$ cat src/rtl/string_hw_pkg.sv
// Shared types for the string engine scheduler: op codes, string/length types, FSM states.
package string_hw_pkg;

    localparam int unsigned STR_BYTES = 2;

    typedef enum logic [2:0] {
        OP_STR_CMP  = 3'd0,
        OP_TO_UPPER = 3'd1
    } op_e;

    typedef logic [STR_BYTES-1:0][7:0] str_t;
    typedef logic [1:0] len_t;

    typedef enum logic [1:0] {
        IDLE,
        ISSUE,
        RELEASE,
        RESP
    } state_e;

endpackage

$ cat src/rtl/rr_arb2.sv
// Two-input round-robin arbiter; grants only while enabled, pointer moves only on a grant.
module rr_arb2 (
    input  logic       clk,
    input  logic       reset,
    input  logic [1:0] req,
    input  logic       en,
    output logic [1:0] gnt
);

    // Set when requester 1 won most recently; reset value lets requester 0 win first.
    logic last_q;

    always_comb begin
        gnt = 2'b00;
        if (en) begin
            if (req == 2'b11) begin
                gnt = last_q ? 2'b01 : 2'b10;
            end else begin
                gnt = req;
            end
        end
    end

    always_ff @(posedge clk) begin
        if (reset) begin
            last_q <= 1'b1;
        end else if (|gnt) begin
            last_q <= gnt[1];
        end
    end

endmodule

$ cat src/rtl/string_hw_sched.sv
// Schedules commands from two requesters onto one string engine, one command in flight.
// Defining STRING_HW_SCHED_TIMEOUT_EN adds an ISSUE-state watchdog that ends the command with an error.
module string_hw_sched
    import string_hw_pkg::*;
#(
    parameter int unsigned NREQ           = 2,
    parameter int unsigned OP_COUNT       = 2,
    parameter int unsigned TIMEOUT_CYCLES = 255
) (
    input  logic                  clk,
    input  logic                  reset,
    input  logic [NREQ-1:0]       req_valid,
    output logic [NREQ-1:0]       req_ready,
    input  logic [NREQ-1:0][2:0]  req_index,
    input  str_t [NREQ-1:0]       req_a,
    input  str_t [NREQ-1:0]       req_b,
    input  len_t [NREQ-1:0]       req_len_a,
    input  len_t [NREQ-1:0]       req_len_b,
    output logic [NREQ-1:0]       rsp_valid,
    output logic [15:0]           rsp_result,
    output logic                  rsp_err,
    output logic                  eng_go,
    output logic [2:0]            eng_index,
    output str_t                  eng_a,
    output str_t                  eng_b,
    output len_t                  eng_len_a,
    output len_t                  eng_len_b,
    input  logic                  eng_done,
    input  logic [15:0]           eng_result
);

    state_e      state_q;
    logic        owner_q;
    logic [15:0] result_q;
    logic [1:0]  gnt;
    logic        win;
    logic        bad_index;

    rr_arb2 u_arb (
        .clk   (clk),
        .reset (reset),
        .req   (req_valid),
        .en    ((state_q == IDLE) && !reset),
        .gnt   (gnt)
    );

    assign req_ready = gnt;
    assign win       = gnt[1];
    assign bad_index = 32'(req_index[win]) >= OP_COUNT;

`ifdef STRING_HW_SCHED_TIMEOUT_EN
    localparam int unsigned CntW = $clog2(TIMEOUT_CYCLES + 1);
    logic [CntW-1:0] cnt_q;
    logic            timed_out_q;
`else
    logic unused_timeout;
    assign unused_timeout = (TIMEOUT_CYCLES == 0);
`endif

    always_ff @(posedge clk) begin
        if (reset) begin
            state_q    <= IDLE;
            owner_q    <= 1'b0;
            result_q   <= '0;
            eng_go     <= 1'b0;
            eng_index  <= '0;
            eng_a      <= '0;
            eng_b      <= '0;
            eng_len_a  <= '0;
            eng_len_b  <= '0;
            rsp_valid  <= '0;
            rsp_err    <= 1'b0;
            rsp_result <= '0;
`ifdef STRING_HW_SCHED_TIMEOUT_EN
            cnt_q       <= '0;
            timed_out_q <= 1'b0;
`endif
        end else begin
            rsp_valid  <= '0;
            rsp_err    <= 1'b0;
            rsp_result <= '0;
            unique case (state_q)
                IDLE: begin
                    if (|gnt) begin
                        owner_q   <= win;
                        eng_index <= req_index[win];
                        eng_a     <= req_a[win];
                        eng_b     <= req_b[win];
                        eng_len_a <= req_len_a[win];
                        eng_len_b <= req_len_b[win];
                        if (bad_index) begin
                            // Unknown op never reaches the engine.
                            state_q   <= RESP;
                            rsp_valid <= gnt;
                            rsp_err   <= 1'b1;
                        end else begin
                            state_q <= ISSUE;
                            eng_go  <= 1'b1;
`ifdef STRING_HW_SCHED_TIMEOUT_EN
                            cnt_q       <= '0;
                            timed_out_q <= 1'b0;
`endif
                        end
                    end
                end
                ISSUE: begin
                    if (eng_done) begin
                        result_q <= eng_result;
                        eng_go   <= 1'b0;
                        state_q  <= RELEASE;
                    end
`ifdef STRING_HW_SCHED_TIMEOUT_EN
                    else if (cnt_q == CntW'(TIMEOUT_CYCLES - 1)) begin
                        result_q    <= '0;
                        timed_out_q <= 1'b1;
                        eng_go      <= 1'b0;
                        state_q     <= RELEASE;
                    end else begin
                        cnt_q <= cnt_q + 1'b1;
                    end
`endif
                end
                RELEASE: begin
                    // Wait for the engine to drop done so it cannot be mistaken for the next one.
                    if (!eng_done) begin
                        state_q    <= RESP;
                        rsp_valid  <= owner_q ? 2'b10 : 2'b01;
                        rsp_result <= result_q;
`ifdef STRING_HW_SCHED_TIMEOUT_EN
                        rsp_err    <= timed_out_q;
`endif
                    end
                end
                RESP: begin
                    state_q <= IDLE;
                end
                default: begin
                    state_q <= IDLE;
                end
            endcase
        end
    end

endmodule
$ cat config.mk
export PLATFORM = ihp-sg13g2
export DESIGN_NAME = string_hw_sched
export DESIGN_NICKNAME = d
export VERILOG_FILES = /design/src/rtl/string_hw_pkg.sv /design/src/rtl/rr_arb2.sv /design/src/rtl/string_hw_sched.sv
export SDC_FILE = /design/constraint.sdc
export NUM_CORES = 1
export LEC_CHECK = 0
export ABC_CLOCK_PERIOD_IN_PS = 1300
export BUFFER_PORTS_ARGS = -buffer_cell sg13g2_buf_2
export CORE_MARGIN = 17
export CORE_UTILIZATION = 35
export CTS_BUF_LIST = sg13g2_buf_4 sg13g2_buf_8
export DETAILED_ROUTE_END_ITERATION = 8
export PLACE_DENSITY = 0.57
export SYNTH_ARGS = -nofsm -noshare
export SYNTH_HDL_FRONTEND = slang
export SYNTH_SLANG_ARGS = --single-unit
$ cat constraint.sdc
create_clock -name clk -period 1.3 [get_ports clk]
set_input_delay 0.26 -clock clk [delete_from_list [all_inputs] [get_ports clk]]
set_output_delay 0.26 -clock clk [all_outputs]
set_load 0.03 [all_outputs]
==> impl_metrics.env <==
export IMPL_slew_viol_final=0
export IMPL_reg2reg_to="eng_a[12]$_SDFFE_PP0P_"
export IMPL_timing_final_crit_share_pct=99.2
export IMPL_ctsHoldBuffers=0
export IMPL_dpl_worst_slack_ns=0.104
export IMPL_cp_required_ns=1.04
export IMPL_initial_core_util_pct=36.2
export IMPL_wl_metal3_um=7000
export IMPL_violations="fanout limit"
export IMPL_cts_tree="done"
export IMPL_die_area_sq_um=29000
export IMPL_clk_latency_ns=0.34
export IMPL_rr_worst_depth=8
export IMPL_status="complete, but fails checks"
export IMPL_viasPerCell=5.05
export IMPL_min_to="eng_b[10]$_SDFFE_PP0P_"
export IMPL_wl_per_cell_um=23.3
export IMPL_drt_pass1_iterations=5
export IMPL_ir_drop_v=0.0234
export IMPL_syn_area_sq_um=6510
export IMPL_synthCells=373
export IMPL_ys_seq_area_share_pct=59.4
export IMPL_syn2layout_area_growth_pct=40.7
export IMPL_synth_top_area_share_pct=59.4
export IMPL_n_fill_cell=1063
export IMPL_setup_tns_ns=0
export IMPL_ff2ff_setup_slack_ns=0.14
export IMPL_layout_drive_gt1_share_pct=30.0
export IMPL_cp_max_fo=4
export IMPL_max_freq_ghz=0.775
export IMPL_die_x_um=170
export IMPL_start_kind="flop"
export IMPL_criticalPathCategory="flop to output port"
export IMPL_grt_start_max_net_pins=17
export IMPL_core_region_area_sq_um=18000
export IMPL_min_path_type="input pin to flop"
export IMPL_clk_pin_slew_ns=0.03
export IMPL_tightestPinTransition_ns=0.192
export IMPL_worst_clock_skew_ns=0.00784
export IMPL_relSlewSlack_pct=92.4
export IMPL_end_kind="output port"
export IMPL_crit_chain="nor3_2 > nand3_1 > buf_1 > inv_2 > buf_8"
export IMPL_die_h_um=170
export IMPL_dpl_hpwl_um=12300
export IMPL_crit_arrival_ns=1.03
export IMPL_min_from="req_b[26]"
export IMPL_crit_path_top_delay_cell="dfrbpq_2"
export IMPL_syn_area_per_cell_sq_um=17.5
export IMPL_fin_ws_ns=0.0104
export IMPL_portBuffers=159
export IMPL_critPathMaxStageDelay_ns=0.20
export IMPL_taps=0
export IMPL_critical_path_top_delay_family="buffers and inverters"
export IMPL_dr_wl_metal4_um=175
export IMPL_cts_buffer_depth=2
export IMPL_vias=3336
export IMPL_drt_total_wl_um=15400
export IMPL_drc=0
export IMPL_critPathBufInv=3
export IMPL_cap_violations=0
export IMPL_leakagePower_uw=0.600
export IMPL_min_period_ns=1.29
export IMPL_pin_count=160
export IMPL_grt_pass1_wl_um=23000
export IMPL_grt_setup_unrepaired="true"
export IMPL_hold_viol=0
export IMPL_rr_startpoint="state_q[0]$_SDFFE_PP0P_"
export IMPL_power_density_nw_per_um2=683
export IMPL_synth_area_leaders="dfrbpq_1, a21oi_1, nand2_1, o21ai_1, and2_1"
export IMPL_gr_total_overflow=0
export IMPL_gp_congestion=0.571
export IMPL_numCtsBuffers=17
export IMPL_grt_usage_pct=7.12
export IMPL_drv_fanout=1
export IMPL_drtAntennaViolNets=0
export IMPL_wl_metal2_um=8240
export IMPL_clockRootBuffer="buf_4"
export IMPL_synth_warnings=1
export IMPL_diodes=0
export IMPL_setup_viol=0
export IMPL_post_synth_top_area_cell="dfrbpq_1"
export IMPL_hold_depth=3
export IMPL_drt_iter0_markers=124
export IMPL_antenna_found_initial=0
export IMPL_rows=35
export IMPL_clkSinkCount=79
export IMPL_grt_pass1_vias=3546
export IMPL_cts_max_level=4
export IMPL_ys_ff_latch=79
export IMPL_yosysUniqueCellTypes=25
export IMPL_num_nets_final=761
cells in the mapped netlist:
library cell,instances
a21oi_1,94
a22oi_1,1
and2_1,20
and3_1,1
and4_1,1
buf_1,10
buf_2,10
buf_4,3
buf_8,7
dfrbpq_1,79
inv_1,3
nand2_1,73
nand2_2,1
nand2b_1,5
nand3_1,4
nand3b_1,1
nand4_1,1
nor2_1,4
nor2b_1,4
nor2b_2,1
nor3_1,1
nor3_2,1
o21ai_1,44
or2_1,3
tiehi,1
worst register-to-register path, stage delays in order (launching register included):
cell and delay (ns):
dfrbpq_2 0.20, nor3_2 0.12, buf_1 0.10, buf_1 0.10, nand2b_1 0.08, buf_4 0.11
buf_1 0.14, a21oi_1 0.10, a21oi_1 0.08
report_power, final:
| group | total (uW) | internal (uW) | switching, uW |
|---|---|---|---|
| logic | 1020 | 421 | 601 |
| registers | 3680 | 3600 | 85.5 |
| clock network | 1550 | 929 | 619 |
| total | 6260 | 4950 | 1310 |
per-layer routing:
layer	global-route usage [%]	vias to the layer above	share of wire, %
Metal5	0	-	0
Metal4	0	0	1.1
Metal3	11.8	51	45
Metal2	17.3	1458	53
Metal1	-	1827	-
state kept, by name, summed over array words and instances, names as in the netlist:
register	count
eng_go	1
owner_q	1
eng_a	16
rsp_err	1
eng_index	3
u_arb.last_q	1
rsp_result	16
result_q	16
eng_len_b	2
eng_len_a	2
state_q	2
rsp_valid	2
eng_b	16
worst max path at each step:
stage	start	endpoint	slack, ns	cells after the start
3_5_place_dp	reset	eng_b[8]$_SDFFE_PP0P_	0.10	7
3_3_place_gp	reset	eng_index[0]$_SDFFE_PP0P_	0.12	7
4_1_cts	state_q[0]$_SDFFE_PP0P_	req_ready[1]	0.02	4
6_report	state_q[0]$_SDFFE_PP0P_	req_ready[1]	0.01	5
5_1_grt	state_q[0]$_SDFFE_PP0P_	req_ready[1]	-0.10	5
2_1_floorplan	reset	eng_go$_SDFFE_PP0P_	0.28	5
layout make-up:
class	count	area, sq um	area share (%)
clock buffer	17	392	4.28
clock inverter	1	5.44	0.0594
inverter	3	18.1	0.198
multi-input combinational	260	2250	24.5
timing repair buffer	222	2050	22.4
sequential	79	3870	42.3
tie	79	573	6.26
kinds of logic (layout without fill, tap and decap cells):
| family | after synthesis | count (layout) | share of synthesized area, % |
|---|---|---|---|
| buf+inv | 33 | 243 | 5.96 |
| flops | 79 | 79 | 59.4 |
| simple gates | 121 | 121 | 15.1 |
| other cells | 1 | 79 | 0.111 |
| compound gates | 139 | 139 | 19.4 |
cell usage in the layout (no fill, tap or decap), types with 2 or more instances in the layout:
master    instances
a21oi_1          94
and2_1           20
buf_1            48
buf_2           164
buf_4             3
buf_8            24
dfrbpq_1         77
dfrbpq_2          2
inv_1             3
nand2_1          73
nand2b_1          5
nand3_1           4
nor2_1            4
nor2b_1           4
o21ai_1          44
or2_1             3
tiehi            79
through the flow:
step	utilization, %	std cells	cell area, sq um	power (uW)	hold WS [ns]
final	51.0	661	9160	6260	0.0925
after global routing	51.0	661	9160	6520	0.0599
after detailed placement	47.8	624	8580	4690	0.260
after global placement	47.8	624	8580	4670	0.259
after CTS	50.4	651	9050	6280	0.0784
after floorplan	-	451	7080	4300	0.255
timing repair:
item / 4_1_cts / 5_1_grt
resized for setup: 2 / 11
setup buffers: 9 / 12
pin swaps: 2 / 3
endpoints found under the setup margin: 2 / 39
Power figures use the tool's default switching activity.
